$ cat src/rtl/data_mem_bist_pkg.sv
// rtl/data_mem_bist_pkg.sv - shared types and constants for the Data_Memory march-test BIST
//
// Purpose : state encoding, geometry of the tested memory and the default
//           background pattern, plus a saturating counter helper.
// Ports   : none (package).
package data_mem_bist_pkg;

   // Test sequencer states. The state names the phase whose bus cycle is
   // currently presented to the memory, because all bus outputs are registered.
   typedef enum logic [2:0] {
      ST_IDLE = 3'd0,
      ST_W0   = 3'd1,
      ST_R0W1 = 3'd2,
      ST_R1   = 3'd3,
      ST_DONE = 3'd4
   } state_t;

   localparam int NUM_WORDS  = 32;
   localparam int WORD_BYTES = 8;
   localparam int WORD_IDX_W = $clog2(NUM_WORDS);
   localparam int BYTE_SHIFT = $clog2(WORD_BYTES);

   localparam logic [63:0] DEFAULT_PATTERN = 64'hAAAA_AAAA_AAAA_AAAA;

   // Error counter increment that sticks at all-ones.
   function automatic logic [7:0] sat_inc8(input logic [7:0] v);
      return (v == 8'hFF) ? v : v + 8'd1;
   endfunction

endpackage

$ cat src/rtl/data_mem_bist_if.sv
// rtl/data_mem_bist_if.sv - memory-side bus between the BIST initiator and Data_Memory
//
// Purpose : bundles the Data_Memory control/data pins.
// Signals : MemWrite, MemRead  - cycle type (never both high)
//           Address            - byte address, multiple of the word size
//           WriteData          - data for write cycles, zero otherwise
//           ReadData           - combinational read data from the memory
// Modports: master (BIST side), slave (memory side).
interface data_mem_bist_if #(
   parameter int ADDR_W = 8,
   parameter int DATA_W = 64
);
   logic              MemWrite;
   logic              MemRead;
   logic [ADDR_W-1:0] Address;
   logic [DATA_W-1:0] WriteData;
   logic [DATA_W-1:0] ReadData;

   modport master (
      output MemWrite,
      output MemRead,
      output Address,
      output WriteData,
      input  ReadData
   );

   modport slave (
      input  MemWrite,
      input  MemRead,
      input  Address,
      input  WriteData,
      output ReadData
   );
endinterface

$ cat src/rtl/bist_addr_gen.sv
// rtl/bist_addr_gen.sv - up/down word counter producing the BIST byte address
//
// Purpose : holds the current word index and presents it as a byte address
//           (index x WORD_BYTES).
// Ports   : Clock, Reset_n         - clock, async active-low reset
//           i_load_zero            - load word 0 (highest priority)
//           i_load_last            - load word NUM_WORDS-1
//           i_inc / i_dec          - step up / down by one word
//           o_addr                 - byte address
//           o_last / o_first       - index is at the top / bottom word
module bist_addr_gen
   import data_mem_bist_pkg::*;
#(
   parameter int ADDR_W = 8
) (
   input  logic              Clock,
   input  logic              Reset_n,
   input  logic              i_load_zero,
   input  logic              i_load_last,
   input  logic              i_inc,
   input  logic              i_dec,
   output logic [ADDR_W-1:0] o_addr,
   output logic              o_last,
   output logic              o_first
);

   localparam logic [WORD_IDX_W-1:0] LAST_IDX = WORD_IDX_W'(NUM_WORDS - 1);

   logic [WORD_IDX_W-1:0] r_word;

   always_ff @(posedge Clock or negedge Reset_n) begin
      if (!Reset_n) begin
         r_word <= '0;
      end else if (i_load_zero) begin
         r_word <= '0;
      end else if (i_load_last) begin
         r_word <= LAST_IDX;
      end else if (i_inc) begin
         r_word <= r_word + 1'b1;
      end else if (i_dec) begin
         r_word <= r_word - 1'b1;
      end
   end

   // The address is a pure rewiring of the index register, so it is as
   // glitch-free as a registered output.
   assign o_addr  = ADDR_W'(r_word) << BYTE_SHIFT;
   assign o_last  = (r_word == LAST_IDX);
   assign o_first = (r_word == '0);

endmodule

$ cat src/rtl/data_mem_bist.sv
// rtl/data_mem_bist.sv - three-phase march-test initiator for Data_Memory
//
// Purpose : on Start, writes PATTERN everywhere (W0), then per word reads
//           PATTERN and writes ~PATTERN ascending (R0W1), then reads
//           ~PATTERN descending (R1), counting mismatches.
// Ports   : Clock, Reset_n   - clock, async active-low reset
//           Start            - begin a test (honoured in IDLE and DONE only)
//           mem              - memory bus (master modport)
//           Busy, Done, Pass - status; Pass = Done with no mismatches
//           ErrCount         - saturating mismatch count
//           FailAddr/FailData- address and read data of the first mismatch
module data_mem_bist
   import data_mem_bist_pkg::*;
#(
   parameter int              ADDR_W  = 8,
   parameter int              DATA_W  = 64,
   parameter logic [DATA_W-1:0] PATTERN = DEFAULT_PATTERN
) (
   input  logic              Clock,
   input  logic              Reset_n,
   input  logic              Start,
   data_mem_bist_if.master   mem,
   output logic              Busy,
   output logic              Done,
   output logic              Pass,
   output logic [7:0]        ErrCount,
   output logic [ADDR_W-1:0] FailAddr,
   output logic [DATA_W-1:0] FailData
);

   state_t              r_state;
   logic                r_mem_write;
   logic                r_mem_read;
   logic [DATA_W-1:0]   r_wdata;
   logic                r_busy;
   logic                r_done;
   logic                r_pass;
   logic [7:0]          r_err_count;
   logic [ADDR_W-1:0]   r_fail_addr;
   logic [DATA_W-1:0]   r_fail_data;

   logic [ADDR_W-1:0]   w_addr;
   logic                w_last;
   logic                w_first;
   logic                w_load_zero;
   logic                w_load_last;
   logic                w_inc;
   logic                w_dec;
   logic                w_sample;
   logic [DATA_W-1:0]   w_expect;
   logic                w_mismatch;
   logic [7:0]          w_err_next;

   bist_addr_gen #(
      .ADDR_W (ADDR_W)
   ) u_addr_gen (
      .Clock       (Clock),
      .Reset_n     (Reset_n),
      .i_load_zero (w_load_zero),
      .i_load_last (w_load_last),
      .i_inc       (w_inc),
      .i_dec       (w_dec),
      .o_addr      (w_addr),
      .o_last      (w_last),
      .o_first     (w_first)
   );

   // Address stepping follows the cycle currently on the bus: every cycle in
   // W0 and R1, only after the write half of each R0W1 pair.
   always_comb begin
      w_load_zero = 1'b0;
      w_load_last = 1'b0;
      w_inc       = 1'b0;
      w_dec       = 1'b0;
      case (r_state)
         ST_IDLE, ST_DONE: w_load_zero = Start;
         ST_W0: begin
            if (w_last) w_load_zero = 1'b1;
            else        w_inc       = 1'b1;
         end
         ST_R0W1: begin
            if (r_mem_write) begin
               // R1 starts from the top word, which is where R0W1 ends.
               if (w_last) w_load_last = 1'b1;
               else        w_inc       = 1'b1;
            end
         end
         ST_R1: begin
            if (!w_first) w_dec = 1'b1;
         end
         default: ;
      endcase
   end

   // A read cycle is sampled on the edge that ends it.
   always_comb begin
      w_sample   = ((r_state == ST_R0W1) && r_mem_read) || (r_state == ST_R1);
      w_expect   = (r_state == ST_R1) ? ~PATTERN : PATTERN;
      w_mismatch = w_sample && (mem.ReadData != w_expect);
      w_err_next = w_mismatch ? sat_inc8(r_err_count) : r_err_count;
   end

   always_ff @(posedge Clock or negedge Reset_n) begin
      if (!Reset_n) begin
         r_state     <= ST_IDLE;
         r_mem_write <= 1'b0;
         r_mem_read  <= 1'b0;
         r_wdata     <= '0;
         r_busy      <= 1'b0;
         r_done      <= 1'b0;
         r_pass      <= 1'b0;
         r_err_count <= '0;
         r_fail_addr <= '0;
         r_fail_data <= '0;
      end else begin
         if (w_mismatch) begin
            r_err_count <= w_err_next;
            if (r_err_count == 8'd0) begin
               r_fail_addr <= w_addr;
               r_fail_data <= mem.ReadData;
            end
         end

         case (r_state)
            ST_IDLE, ST_DONE: begin
               if (Start) begin
                  r_state     <= ST_W0;
                  r_mem_write <= 1'b1;
                  r_mem_read  <= 1'b0;
                  r_wdata     <= PATTERN;
                  r_busy      <= 1'b1;
                  r_done      <= 1'b0;
                  r_pass      <= 1'b0;
                  r_err_count <= '0;
                  r_fail_addr <= '0;
                  r_fail_data <= '0;
               end
            end
            ST_W0: begin
               if (w_last) begin
                  r_state     <= ST_R0W1;
                  r_mem_write <= 1'b0;
                  r_wdata     <= '0;
                  r_mem_read  <= 1'b1;
               end
            end
            ST_R0W1: begin
               if (r_mem_read) begin
                  // Read half done: write the inverse to the same word.
                  r_mem_read  <= 1'b0;
                  r_mem_write <= 1'b1;
                  r_wdata     <= ~PATTERN;
               end else begin
                  r_mem_write <= 1'b0;
                  r_wdata     <= '0;
                  r_mem_read  <= 1'b1;
                  if (w_last) r_state <= ST_R1;
               end
            end
            ST_R1: begin
               if (w_first) begin
                  r_state    <= ST_DONE;
                  r_mem_read <= 1'b0;
                  r_busy     <= 1'b0;
                  r_done     <= 1'b1;
                  // Include a mismatch found on this final sampling edge.
                  r_pass     <= (w_err_next == 8'd0);
               end
            end
            default: begin
               r_state     <= ST_IDLE;
               r_mem_write <= 1'b0;
               r_mem_read  <= 1'b0;
               r_wdata     <= '0;
               r_busy      <= 1'b0;
            end
         endcase
      end
   end

   assign mem.MemWrite  = r_mem_write;
   assign mem.MemRead   = r_mem_read;
   assign mem.Address   = w_addr;
   assign mem.WriteData = r_wdata;
   assign Busy          = r_busy;
   assign Done          = r_done;
   assign Pass          = r_pass;
   assign ErrCount      = r_err_count;
   assign FailAddr      = r_fail_addr;
   assign FailData      = r_fail_data;

endmodule

$ cat src/flat_wrapper.sv
// flat-port wrapper written by rule: the top's interface ports become plain ports
module data_mem_bist_flat import data_mem_bist_pkg::*;
#(
   parameter int              ADDR_W  = 8,
   parameter int              DATA_W  = 64,
   parameter logic [DATA_W-1:0] PATTERN = DEFAULT_PATTERN
)
  (Clock, Reset_n, Start, Busy, Done, Pass, ErrCount, FailAddr, FailData, mem_MemWrite, mem_MemRead, mem_Address, mem_WriteData, mem_ReadData);
  data_mem_bist_if #(.ADDR_W(ADDR_W), .DATA_W(DATA_W)) mem_i ();
  input  logic Clock;
  input  logic Reset_n;
  input  logic Start;
  output logic Busy;
  output logic Done;
  output logic Pass;
  output logic [7:0] ErrCount;
  output logic [ADDR_W-1:0] FailAddr;
  output logic [DATA_W-1:0] FailData;
  output wire logic [$bits(mem_i.MemWrite)-1:0] mem_MemWrite;
  output wire logic [$bits(mem_i.MemRead)-1:0] mem_MemRead;
  output wire logic [$bits(mem_i.Address)-1:0] mem_Address;
  output wire logic [$bits(mem_i.WriteData)-1:0] mem_WriteData;
  input wire logic [$bits(mem_i.ReadData)-1:0] mem_ReadData;
  assign mem_MemWrite = mem_i.MemWrite;
  assign mem_MemRead = mem_i.MemRead;
  assign mem_Address = mem_i.Address;
  assign mem_WriteData = mem_i.WriteData;
  assign mem_i.ReadData = mem_ReadData;
  data_mem_bist #(.ADDR_W(ADDR_W), .DATA_W(DATA_W), .PATTERN(PATTERN)) u_core (.Clock(Clock), .Reset_n(Reset_n), .Start(Start), .mem(mem_i), .Busy(Busy), .Done(Done), .Pass(Pass), .ErrCount(ErrCount), .FailAddr(FailAddr), .FailData(FailData));
endmodule
$ cat config.mk
export PLATFORM = ihp-sg13g2
export DESIGN_NAME = data_mem_bist_flat
export DESIGN_NICKNAME = d
export VERILOG_FILES = /design/src/rtl/data_mem_bist_pkg.sv /design/src/rtl/data_mem_bist_if.sv /design/src/rtl/bist_addr_gen.sv /design/src/rtl/data_mem_bist.sv /design/src/flat_wrapper.sv
export SDC_FILE = /design/constraint.sdc
export NUM_CORES = 1
export LEC_CHECK = 0
export BUFFER_PORTS_ARGS = -buffer_cell sg13g2_buf_2
export CAP_MARGIN = 30
export CORE_AREA = 18 18 161 221
export CTS_CLUSTER_SIZE = 8
export DETAILED_ROUTE_END_ITERATION = 8
export DIE_AREA = 0 0 179 239
export HOLD_SLACK_MARGIN = 0.1
export MAX_ROUTING_LAYER = Metal4
export PLACE_DENSITY_LB_ADDON = 0.2
export SLEW_MARGIN = 20
export SYNTH_ARGS = -nofsm -noshare
export SYNTH_HDL_FRONTEND = slang
export SYNTH_SLANG_ARGS = --single-unit
export TNS_END_PERCENT = 20
$ cat constraint.sdc
create_clock -name Clock -period 1.65 [get_ports Clock]
set_input_delay 0.0825 -clock Clock [delete_from_list [all_inputs] [get_ports Clock]]
set_output_delay 0.0825 -clock Clock [all_outputs]
set_load 0.01 [all_outputs]
# == Yosys cells after proc, flatten, opt, wreduce, memory -nomap -nowiden ==
# Cells that the tools add are included.
# op_classes
mux,51
add_sub_neg,3
bitwise_logic,2
reduce_logical,16
eq_ne,12
# ops
cell,n
2-to-1 mux 64 bit,7
case mux 64 bit (4 select lines),1
2-to-1 mux 8 bit,9
!= test 64 bit,1
2-to-1 mux 63 bit,1
2-to-1 mux 5 bit,4
logical NOT 8 bit,2
2-to-1 mux 1 bit,16
2-to-1 mux 3 bit,5
case mux 3 bit (4 select lines),1
AND reduction 3 bit,4
adder 8 x 1 -> 8 bit (second input constant),1
== test 8 bit (second input constant),1
!= test 2 bit (second input constant),4
case mux 1 bit (2 select lines),4
case mux 1 bit (4 select lines),2
== test 3 x 2 -> 1 bit (second input constant),2
adder 5 x 1 -> 5 bit (second input constant),1
== test 5 bit (second input constant),1
logical NOT 5 bit,1
AND reduction 5 bit,1
subtractor 5 x 1 -> 5 bit (second input constant),1
nonzero test 4 bit,1
OR reduction 2 bit,2
9 further kinds,11
# word_totals
output_inout_bits,157
ff_bits,157
word_cells,95
input_bits,67

# == Logic depth before layout (Yosys ltp) ==
# Gate-level depths: netlist of run 1.
# depth
depth_word,8
mapped_depth,10
ltp_nobuf,7

# == By module ==
# Synthesis of run 1 repeated with hierarchy kept, for this count alone.
# unflattened
hier_cells,709
hier_area_um2,10654.0
# modules_own_cells
module,n_inst,seq_area_each_um2,area_per_inst_um2,cells_each
data_mem_bist,1,4409.0,10020.7,665
bist_addr_gen,1,244.9,633.2,44

# == Worst setup path after synthesis of run 1 ==
# Ideal clock, no wire load.
# synth_timing
path_kind,register -> register
start,register u_core.r_state[1]
end,register u_core.r_fail_data[57] (netlist: u_core.FailData[57])
n_path_buf,4
stages_incl_launch_ff,11
slack_ns,0.407
setup_ns,0.127
period_less_slack_ns,1.243
t_arrival_ns,1.116
t_required_ns,1.523
path_cell_list,dfrbpq_1 nand3b_1 buf_4 nor3_1 a22oi_1 o21ai_1 buf_8 buf_16 buf_16 nand3_1 o21ai_1
# synth_between
elab_chain_len,7
elab_cells_between_ends,13
classes_between,eq/ne (4); mux (4); reduce/logical (5)
# synth_lines
item,line_no,rtl
start: declaration,data_mem_bist.sv:31,state_t r_state;
start signal: assignment,data_mem_bist.sv:105,r_state <= ST_IDLE;
start signal: assignment,data_mem_bist.sv:127,r_state <= ST_W0;
start signal: assignment,data_mem_bist.sv:141,r_state <= ST_R0W1;
== test 3 x 2 -> 1 bit (on tied branches),"data_mem_bist.sv:97, data_mem_bist.sv:98",
2-to-1 mux 64 bit or logical AND 1 bit (tied branches),"data_mem_bist.sv:98, data_mem_bist.sv:97",
!= test 64 bit or logical OR 1 bit (tied branches),"data_mem_bist.sv:99, data_mem_bist.sv:97",
logical AND 1 bit,data_mem_bist.sv:99,w_mismatch = w_sample && (mem.ReadData != w_expect);
2-to-1 mux 64 bit,data_mem_bist.sv:116,if (w_mismatch) begin
2-to-1 mux 64 bit,data_mem_bist.sv:126,if (Start) begin
2-to-1 mux 64 bit *,data_mem_bist.sv:124,case (r_state)
end signal: assignment,data_mem_bist.sv:120,r_fail_data <= mem.ReadData;
end: declaration,data_mem_bist.sv:40,logic [DATA_W-1:0] r_fail_data;
# Every way passes the cells marked *; elsewhere a longest branch is shown, timed or not.
# A chain may end at the register's enable or synchronous reset.

# == Worst setup path in the final report of run 1 ==
# layout_timing
start,input port mem_ReadData[49]
end,register u_core.r_fail_data[2] (netlist: u_core.FailData[2])
# layout_between
elab_chain_len,5
# layout_lines
item,line_no,rtl
start: declaration,flat_wrapper.sv:23,input wire logic [$bits(mem_i.ReadData)-1:0] mem_ReadData;
!= test 64 bit *,data_mem_bist.sv:99,
logical AND 1 bit *,data_mem_bist.sv:99,
2-to-1 mux 64 bit *,data_mem_bist.sv:116,
2-to-1 mux 64 bit,data_mem_bist.sv:126,
2-to-1 mux 64 bit *,data_mem_bist.sv:124,
# Marked as above.

==> results of run 1 <==
-- worst paths after layout --
check                                   start                   to  slack, ns  depth (start not counted)
min in group asynchronous             Reset_n   u_core.ErrCount[6]       0.40                          2
max                          mem_ReadData[49]   u_core.FailData[2]       0.09                         13
min                          mem_ReadData[14]  u_core.FailData[14]       0.11                          4
max in group asynchronous             Reset_n   u_core.FailData[0]       0.69                          4
min reg2reg                u_core.FailData[4]   u_core.FailData[4]       0.29                          2
max reg2reg                 u_core.r_state[1]  u_core.FailData[11]       0.14                         11
-- routing by layer --
metal | vias up | global-route usage (%) | wire (um)
Metal1 | 2685 | - | -
Metal2 | 2412 | 20.5 | 14300
Metal3 | 125 | 12.0 | 10800
Metal4 | 0 | 0.663 | 879
Metal5 | - | - | 0
-- cells by family after synthesis --
group	synth area share (%)
AO/OA/AOI/OAI	11.6
XOR/XNOR	0.148
buffers and inverters	16.1
flip-flops	47.4
multiplexers	0.185
other	0.0740
AND/OR/NAND/NOR	24.5
-- synthesized netlist by cell type --
cell / n
a21o_1: 4
nor2b_1: 35
or4_2: 1
tielo: 1
nand3b_1: 5
o21ai_1: 77
buf_4: 4
a21oi_1: 28
buf_8: 19
nor4_1: 5
inv_1: 51
and3_1: 7
inv_2: 1
nor3_2: 1
nor3_1: 5
nand4_1: 20
mux2_1: 1
nor2_1: 13
buf_16: 5
a21oi_2: 2
dfrbpq_1: 95
buf_2: 5
nand2b_1: 8
or2_2: 7
nand3_1: 64
and4_1: 5
nand2_1: 57
nor4_2: 4
and2_1: 4
or2_1: 10
xnor2_1: 1
a22oi_1: 6
a221oi_1: 3
or4_1: 3
or3_1: 1
buf_1: 71
-- sequential cells by signal, summed over array words and instances (netlist names), 2 cells and up --
signal                    count
u_core.FailData              64
u_core.ErrCount               8
u_core.FailAddr               8
u_core.u_addr_gen.r_word      5
u_core.r_state                3
u_core.mem.WriteData          2
-- where the power goes --
group	switching [W]	internal (W)
clock network	0.000704	0.00145
logic	0.000774	0.000631
registers	0.0000808	0.00329
-- worst register-to-register path, delay by kind of cell (launching register included) --
kind / cells / stage delay (ns)
buf+inv: 5 / 0.51
simple gates: 3 / 0.36
compound gates: 3 / 0.33
flops: 1 / 0.19
-- metrics by stage --
| step | area (um^2) | util [%] | std cells | power [W] | hold WS (ns) |
|---|---|---|---|---|---|
| CTS | 13300 | 46.4 | 916 | 0.00698 | 0.100 |
| global placement | 11400 | 40.0 | 830 | 0.00469 | 0.269 |
| global route | 13400 | 46.8 | 903 | 0.00720 | 0.101 |
| finish | 13400 | 46.8 | 903 | 0.00693 | 0.112 |
| floorplan | 9830 | - | 631 | 0.00424 | 0.164 |
| detailed placement | 11400 | 40.0 | 830 | 0.00471 | 0.272 |
-- timing repair --
action,4_1_cts,5_1_grt
setup buffers,3,4
pin swaps,3,28
setup endpoints to repair,70,72
hold buffers,65,0
resized for setup,2,49
endpoints found under the hold margin,69,0
-- final cells by class --
type | count | area share (%)
inverter | 52 | 2.13
clock inverter | 1 | 0.0407
tie | 3 | 0.163
sequential | 95 | 34.8
clock buffer | 17 | 5.60
timing repair buffer | 358 | 30.1
multi-input combinational | 377 | 27.1
==> results.yml, run 1 <==
status:
  violations: "fanout limit"
  status: "finished with violations"
clock_tree:
  cts_root_buffer: "buf_8"
  clock_latency_ns: 0.30
  clkTransAtPathRegs_ns: 0.03
  cts_buffer_depth: 2
  numCtsBuffers: 17
  cts_htree_levels: 4
  cts_tree: "done"
  cts_sinks: 95
yosys:
  synthTopCellsByArea: "dfrbpq_1 (47%), o21ai_1 (7.1%), nand3_1 (5.9%), buf_1 (5.3%), buf_8 (4.6%)"
  synth-seq-area-share_pct: 47.4
  netlist_instances: 629
  syn_area_um2: 9810
  synth_top_cell_by_area: "dfrbpq_1"
  synth_top_area_share_pct: 47.4
  synth_cell_type_count: 36
  synth-seq-cells: 95
  syn_area_per_cell_um2: 15.6
  synth_warnings: 1
global_route:
  grt_max_degree: 17
  grt_usage_pct: 11.1
  grt_pass1_wl_mm: 39.2
  antenna_found_initial: 0
  overflow: 0
  grt_pass1_vias: 5499
timing:
  fmax_mhz: 641
  setup_slack_ns: 0.0907
  tightest_slew_ns: 0.270
  finalSetupTns_ns: 0
  fin_skew_ns: 0.00596
  hold_viol: 0
  setup_violations: 0
  drv_fanout: 1
  max_slew_margin_pct: 89.2
  min_period_ns: 1.56
  fin_crit_sh_pct: 94.5
  slew_viol_final: 0
placed_design:
  place_ws_ns: -0.172
  portBuffers: 220
  gp_congestion: 0.740
  dp_hpwl_mm: 20.5
floorplanning:
  initial_core_util_pct: 34.4
  core-area_um2: 28600
  rows: 53
  die_width_um: 179
  io_pins: 224
  taps: 0
  die_h_um: 239
  die-area_um2: 42800
layout:
  fill_cells: 1710
  nNetsFinal: 971
  regArea_um2: 4660
  synthToLayoutAreaGrowth_pct: 36.3
  drive_above_1_share_pct: 31.3
  multi_input_area_um2: 3620
  diodes: 0
  mostFrequentLayoutCell: "buf_2"
  final_cell_mix: "buf_2 (213), dfrbpq_1 (93), o21ai_1 (77)"
critical_path:
  critPathMaxFanout: 8
  critPathArrivalTime_ns: 1.72
  crit_family: "buffers and inverters"
  worstSetupEndpointType: "flip-flop"
  worst-setup-path-type: "in2reg"
  cp_cell_sequence: "dlygate4sd3_1 > buf_2 > nor2b_1 > nand4_1 > nor4_2 > a22oi_1 > o21ai_1 > buf_2 > buf_16 > buf_16 > buf_8 > nand3_1 > o21ai_1"
  crit_buf_inv: 6
  slowest_stage: "dlygate4sd3_1"
  startpoint_type: "primary input"
  cp_data_required_time_ns: 1.81
  max_stage_delay_ns: 0.38
power:
  power.density_nw_per_um2: 518
  peakVddDrop_mv: 6.72
  p_leak_nw: 1050
min_path:
  hold_path.class: "in2reg"
drt:
  antenna_left: 0
  detail_route.wl_per_cell_um: 28.7
  wirelength_mm: 25.9
  drt_iter0_markers: 344
  drcViolationCount: 0
  num_vias: 5222
  viasPerCell: 5.78
  dr.pass1.iters: 4
run:
  drv_cap: 0
Note: power is estimated with default switching activity, not from simulation.
==> inputs of run 2 (changes only) <==
CORE_AREA = 20 20 169 231   (was 18 18 161 221)
CTS_BUF_LIST = sg13g2_buf_2 sg13g2_buf_4 sg13g2_buf_8   (was default)
DIE_AREA = 0 0 189 251   (was 0 0 179 239)
SYNTH_HIERARCHICAL = 1   (was default)
==> run 2 against run 1 <==
The flow still finishes with violations (fanout limit). First-iteration DRC count shrank 15%. Core utilization shrank 3.6 points. Clock power fell by 38%. Design area barely moved. Sequential share of layout area is essentially flat. Die area rose by 11%. Total power down 33%. Global-route usage fell by 0.24 points. Via count rose by 7.5%. Hold slack improved by 0.0072 ns. Clock skew down 0.0014 ns. Cell count is 9.4% higher. Highest routed layer unchanged.
==> results.yml, run 2 <==
timing:
  min_period_ns: 1.56
  slew_viol_final: 0
  tightest_slew_ns: 0.315
  setup_slack_ns: 0.0889
  hold_viol: 0
  fin_crit_sh_pct: 94.6
  whs_ns: 0.119
  max_slew_margin_pct: 87.4
  fin_skew_ns: 0.00459
  fmax_mhz: 641
  setup_violations: 0
  rsz0062_at_grt: "true"
  drv_fanout: 1
layout:
  drive_above_1_share_pct: 29.3
  regArea_um2: 4650
  final_cells: 988
  nNetsFinal: 1056
  final_cell_mix: "buf_2 (236), dfrbpq_1 (95), buf_1 (93)"
  largest_reg_flops: 64
  fill_cells: 1992
  multi_input_area_um2: 4250
  mostFrequentLayoutCell: "buf_2"
  diodes: 0
  synthToLayoutAreaGrowth_pct: 25.4
yosys:
  synth_top_cell_by_area: "dfrbpq_1"
  synth_flop_cell: "dfrbpq_1"
  yosys-top-cells-count: "dfrbpq_1 (95), inv_1 (90), o21ai_1 (87)"
  synth-seq-cells: 95
  syn_area_per_cell_um2: 15.0
  netlist_instances: 709
  syn_area_um2: 10700
  synth-seq-area-share_pct: 43.7
  synth_cell_type_count: 36
  synth_warnings: 5
  synth_top_area_share_pct: 43.7
  yosysMostFrequentCell: "dfrbpq_1"
  synthTopCellsByArea: "dfrbpq_1 (44%), or3_1 (8.6%), o21ai_1 (7.4%), a21oi_1 (6.3%), buf_1 (5.7%)"
drt:
  antenna_left: 0
  wirelength_mm: 28.2
  num_vias: 5612
  detail_route.wl_per_cell_um: 28.6
  viasPerCell: 5.68
  drt_iter0_markers: 293
  dr.pass1.iters: 4
  drcViolationCount: 0
min_path:
  min-delay-start: "mem_ReadData[44]"
  hold_path.class: "in2reg"
critical_path:
  cp_cell_sequence: "buf_2 > dlygate4sd3_1 > inv_1 > nand4_1 > nor3_2 > a22oi_1 > o21ai_1 > buf_4 > buf_8 > buf_2 > o21ai_1 > a21oi_1"
  crit_path_start: "mem_ReadData[17]"
  endpoint: "u_core/FailData[56]"
  max_stage_delay_ns: 0.37
  worst-setup-path-type: "in2reg"
  r2r_cells: 11
  rr_startpoint: "u_core/r_state[1]"
  reg2reg_slack_ns: 0.11
  critPathArrivalTime_ns: 1.67
  cp_data_required_time_ns: 1.76
  critPathMaxFanout: 7
  slowest_stage: "dlygate4sd3_1"
  worstSetupEndpointType: "flip-flop"
  r2r-end: "u_core/FailData[56]"
  startpoint_type: "primary input"
global_route:
  grt_usage_pct: 10.9
  overflow: 0
  grt_pass1_wl_mm: 41.3
  antenna_found_initial: 0
  grt_pass1_vias: 5711
  grt_max_degree: 17
clock_tree:
  cts_sinks: 95
  numCtsBuffers: 17
  cts_tree: "done"
  cts_root_buffer: "buf_8"
  clkTransAtPathRegs_ns: 0.03
  cts_buffer_depth: 2
  clock_latency_ns: 0.24
  cts_htree_levels: 4
floorplanning:
  taps: 0
  core-area_um2: 30900
  die-area_um2: 47400
  die_h_um: 251
  io_pins: 224
  die_width_um: 189
  rows: 55
  initial_core_util_pct: 34.4
status:
  status: "finished with violations"
  violations: "fanout limit"
power:
  p_leak_nw: 1160
  peakVddDrop_mv: 5.15
  power.density_nw_per_um2: 346
placed_design:
  gp_congestion: 0.741
  portBuffers: 220
  placed_cells: 939
  dp_hpwl_mm: 23.2
  place_ws_ns: -0.0342
run:
  drv_cap: 0
## run 2: worst min-delay path by stage
| stage | slack [ns] | endpoint | cells past startpoint |
|---|---|---|---|
| floorplan | 0.18 | u_core/Busy | 0 |
| global placement | 0.29 | u_core/FailData[41] | 2 |
| detailed placement | 0.30 | u_core/FailData[41] | 2 |
| CTS | 0.10 | u_core/FailData[52] | 4 |
| global route | 0.10 | u_core/FailData[49] | 4 |
| finish | 0.12 | u_core/FailData[44] | 4 |
## run 2: stage by stage
| step | area [um^2] | util (%) | TNS (ns) | power, W |
|---|---|---|---|---|
| 3_3_place_gp | 12500 | 40.2 | -0.00117 | 0.00328 |
| 5_1_grt | 13400 | 43.2 | -0.186 | 0.00476 |
| 2_1_floorplan | 10700 | - | 0 | 0.00316 |
| 4_1_cts | 13300 | 42.9 | 0 | 0.00465 |
| 3_5_place_dp | 12500 | 40.2 | -0.290 | 0.00328 |
| 6_report | 13400 | 43.2 | 0 | 0.00463 |
## run 2: layout make-up
cell class / instances / area share (%)
Timing Repair Buffer: 370 / 26.5
Tie cell: 3 / 0.163
Clock buffer: 17 / 3.00
Multi-Input combinational cell: 412 / 31.8
Inverter: 90 / 3.67
Clock inverter: 1 / 0.0407
Sequential cell: 95 / 34.8
## run 2: where the power goes
part           switching, W  internal [W]
logic              0.000103      0.000107
clock network      0.000588      0.000753
registers                 0       0.00308
total              0.000691       0.00394
## run 2: cell families (layout without fill, tap and decap cells)
logic type,after synthesis,after routing,synth area share [%]
AND/OR/NAND/NOR,220,220,22.2
AO/OA/AOI/OAI,189,189,17.3
XOR/XNOR,3,3,0.409
flip-flops,95,95,43.7
buffers and inverters,201,478,16.3
other,1,3,0.0681
## run 2: layer usage
layer	vias up	GRT usage, %	wire [um]
Metal1	2986	-	-
Metal2	2578	20.8	15900
Metal5	-	-	0
Metal3	48	11.6	12000
Metal4	0	0	317
## run 2: what timing repair did
| action | CTS | global route |
|---|---|---|
| pin swaps | 1 | 2 |
| endpoints found under the setup margin | 1 | 74 |
| setup buffers | 2 | 1 |
| endpoints found under the hold margin | 24 | 4 |
| hold buffers | 24 | 4 |
| resized for setup | 0 | 4 |
## run 2: critical path, delay by kind of cell
kind | cells | cell delay, ns
AND/OR/NAND/NOR | 2 | 0.30
AO/OA/AOI/OAI | 4 | 0.42
buffers and inverters | 6 | 0.86
==> inputs of run 3 (changes only) <==
--- a/config.mk
+++ b/config.mk
@@ -9,3 +9,3 @@
 export CAP_MARGIN = 30
-export CORE_AREA = 20 20 169 231
+export CORE_AREA = 22 22 157 213
 export CTS_BUF_LIST = sg13g2_buf_2 sg13g2_buf_4 sg13g2_buf_8
@@ -13,3 +13,3 @@
 export DETAILED_ROUTE_END_ITERATION = 8
-export DIE_AREA = 0 0 189 251
+export DIE_AREA = 0 0 179 235
 export HOLD_SLACK_MARGIN = 0.1
--- a/constraint.sdc
+++ b/constraint.sdc
@@ -3,2 +3,2 @@
 set_output_delay 0.0825 -clock Clock [all_outputs]
-set_load 0.01 [all_outputs]
+set_load 0.05 [all_outputs]
==> run 3 against run 2 <==
The run still ends with fanout limit unresolved. Core utilization is 7.6 points higher. Sequential power about the same. Register-to-register slack barely moved. Critical endpoint is now u_core/u_addr_gen/r_word[2].
==> results.yml, run 3 (same netlist as run 2, synthesis figures left out) <==
critical_path:
  r2r_cells: 11
  r2r-end: "u_core/u_addr_gen/r_word[2]"
  cp_data_required_time_ns: 1.75
  cpMostUsedCell: "buf_1"
  slowest_stage: "dfrbpq_1"
  critPathArrivalTime_ns: 1.63
  reg2reg_slack_ns: 0.12
  worst-setup-path-type: "reg2reg"
  cp_cell_sequence: "buf_1 > buf_1 > inv_1 > nor2_1 > a21oi_1 > nor3_1 > buf_1 > nand3_1 > o21ai_1 > xnor2_1 > a21oi_1"
  max_stage_delay_ns: 0.18
  rr_startpoint: "u_core/r_state[1]"
  endpoint: "u_core/u_addr_gen/r_word[2]"
  critPathMaxFanout: 6
  worstSetupEndpointType: "flip-flop"
  startpoint_type: "flip-flop"
  crit_path_start: "u_core/r_state[1]"
placed_design:
  dp_hpwl_mm: 22.6
  place_ws_ns: -0.0231
  portBuffers: 220
  placed_cells: 936
  gp_congestion: 0.737
global_route:
  overflow: 0
  grt_max_degree: 17
  grt_usage_pct: 11.8
  grt_pass1_wl_mm: 40.0
  antenna_found_initial: 0
  grt_pass1_vias: 5664
drt:
  detail_route.wl_per_cell_um: 28.2
  drcViolationCount: 0
  top_layer: "Metal4"
  drt_iter0_markers: 284
  dr.pass1.iters: 4
  wirelength_mm: 27.1
  viasPerCell: 5.86
  wl_metal2_mm: 14.2
  num_vias: 5615
  antenna_left: 0
  wl_metal3_mm: 12.1
  routed-wl-metal4_um: 754
floorplanning:
  initial_core_util_pct: 41.8
  rows: 50
  taps: 0
  io_pins: 224
  die-area_um2: 42100
  core-area_um2: 25500
  die_width_um: 179
  die_h_um: 235
layout:
  final_cell_mix: "buf_2 (240), dfrbpq_1 (95), inv_1 (91)"
  mostFrequentLayoutCell: "buf_2"
  synthToLayoutAreaGrowth_pct: 21.6
  final_cells: 959
  diodes: 0
  drive_above_1_share_pct: 30.9
  largest_reg_flops: 64
  nNetsFinal: 1027
  fill_cells: 1500
  utilization_pct: 50.8
timing:
  fin_skew_ns: 0.00411
  hold_viol: 0
  tightest_slew_ns: 0.290
  drv_fanout: 1
  max_slew_margin_pct: 88.4
  setup_violations: 0
  min_period_ns: 1.53
  setup_slack_ns: 0.121
  fin_crit_sh_pct: 92.6
  rsz0062_at_grt: "false"
  slew_viol_final: 0
  fmax_mhz: 654
clock_tree:
  numCtsBuffers: 17
  cts_buffer_depth: 2
  cts_htree_levels: 4
  clkTransAtPathRegs_ns: 0.03
  cts_root_buffer: "buf_8"
  clock_latency_ns: 0.23
  cts_tree: "done"
  cts_sinks: 95
power:
  p_leak_nw: 855
  peakVddDrop_mv: 5.00
  power.density_nw_per_um2: 354
  power_w: 0.00458
min_path:
  hold_path.class: "in2reg"
  min-delay-start: "mem_ReadData[13]"
status:
  status: "finished with violations"
  violations: "fanout limit"
run:
  drv_cap: 0
run 3: cell types whose count changed in the layout (fill, tap and decap cells not counted), moves of 2 or more:
cell	previous run	this run
buf_2	236	240
buf_1	93	82
buf_4	5	7
dlygate4sd3_1	28	5
run 3: how the worst min path moves through the flow:
stage                     endpoint  slack, ns  cells after the start
3_5_place_dp   u_core/FailData[44]       0.30                      2
4_1_cts        u_core/FailData[47]       0.10                      4
5_1_grt         u_core/FailData[3]       0.10                      4
2_1_floorplan          u_core/Busy       0.18                      0
6_report       u_core/FailData[13]       0.11                      4
3_3_place_gp   u_core/FailData[51]       0.30                      2
run 3: cell type report:
class	instances	area [um^2]	share of cell area [%]
Sequential cell	95	4650	35.9
Multi-Input combinational cell	412	4260	32.9
Timing Repair Buffer	341	3120	24.1
Inverter	90	490	3.78
Clock buffer	17	401	3.09
Tie cell	3	21.8	0.168
Clock inverter	1	5.44	0.0420
run 3: timing repair:
| action | CTS | global route |
|---|---|---|
| hold buffers | 5 | 0 |
| setup buffers | 0 | 1 |
| gates resized for setup | 1 | 12 |
| endpoints found under the hold margin | 5 | 0 |
| pin swaps | 1 | 2 |
| endpoints found under the setup margin | 22 | 66 |
run 3: metrics by stage:
stage	hold WS [ns]	TNS (ns)	instance area (um^2)
after floorplan	0.180	0	10700
after global placement	0.297	-0.0182	12400
after detailed placement	0.299	-0.176	12400
after CTS	0.100	0	12900
after global routing	0.103	0	13000
final	0.114	0	13000
run 3: where the power goes:
group	internal, W	switching [W]
sequential	0.00308	0
clock	0.000752	0.000571
combinational	0.0000774	0.000103
total	0.00391	0.000674
run 3: critical path: cells and delay by family, from the launching register on:
kind | cells | cell delay, ns
buffers and inverters | 4 | 0.52
and+or+nand+nor | 3 | 0.35
DFF | 1 | 0.18
AOI/OAI and AO/OA | 3 | 0.23
xor gates and xnor gates | 1 | 0.11
run 3: layer usage:
metal,vias up,GRT usage (%)
Metal1,2918,-
Metal4,0,0.388
Metal3,105,13.1
Metal5,-,-
Metal2,2592,21.4
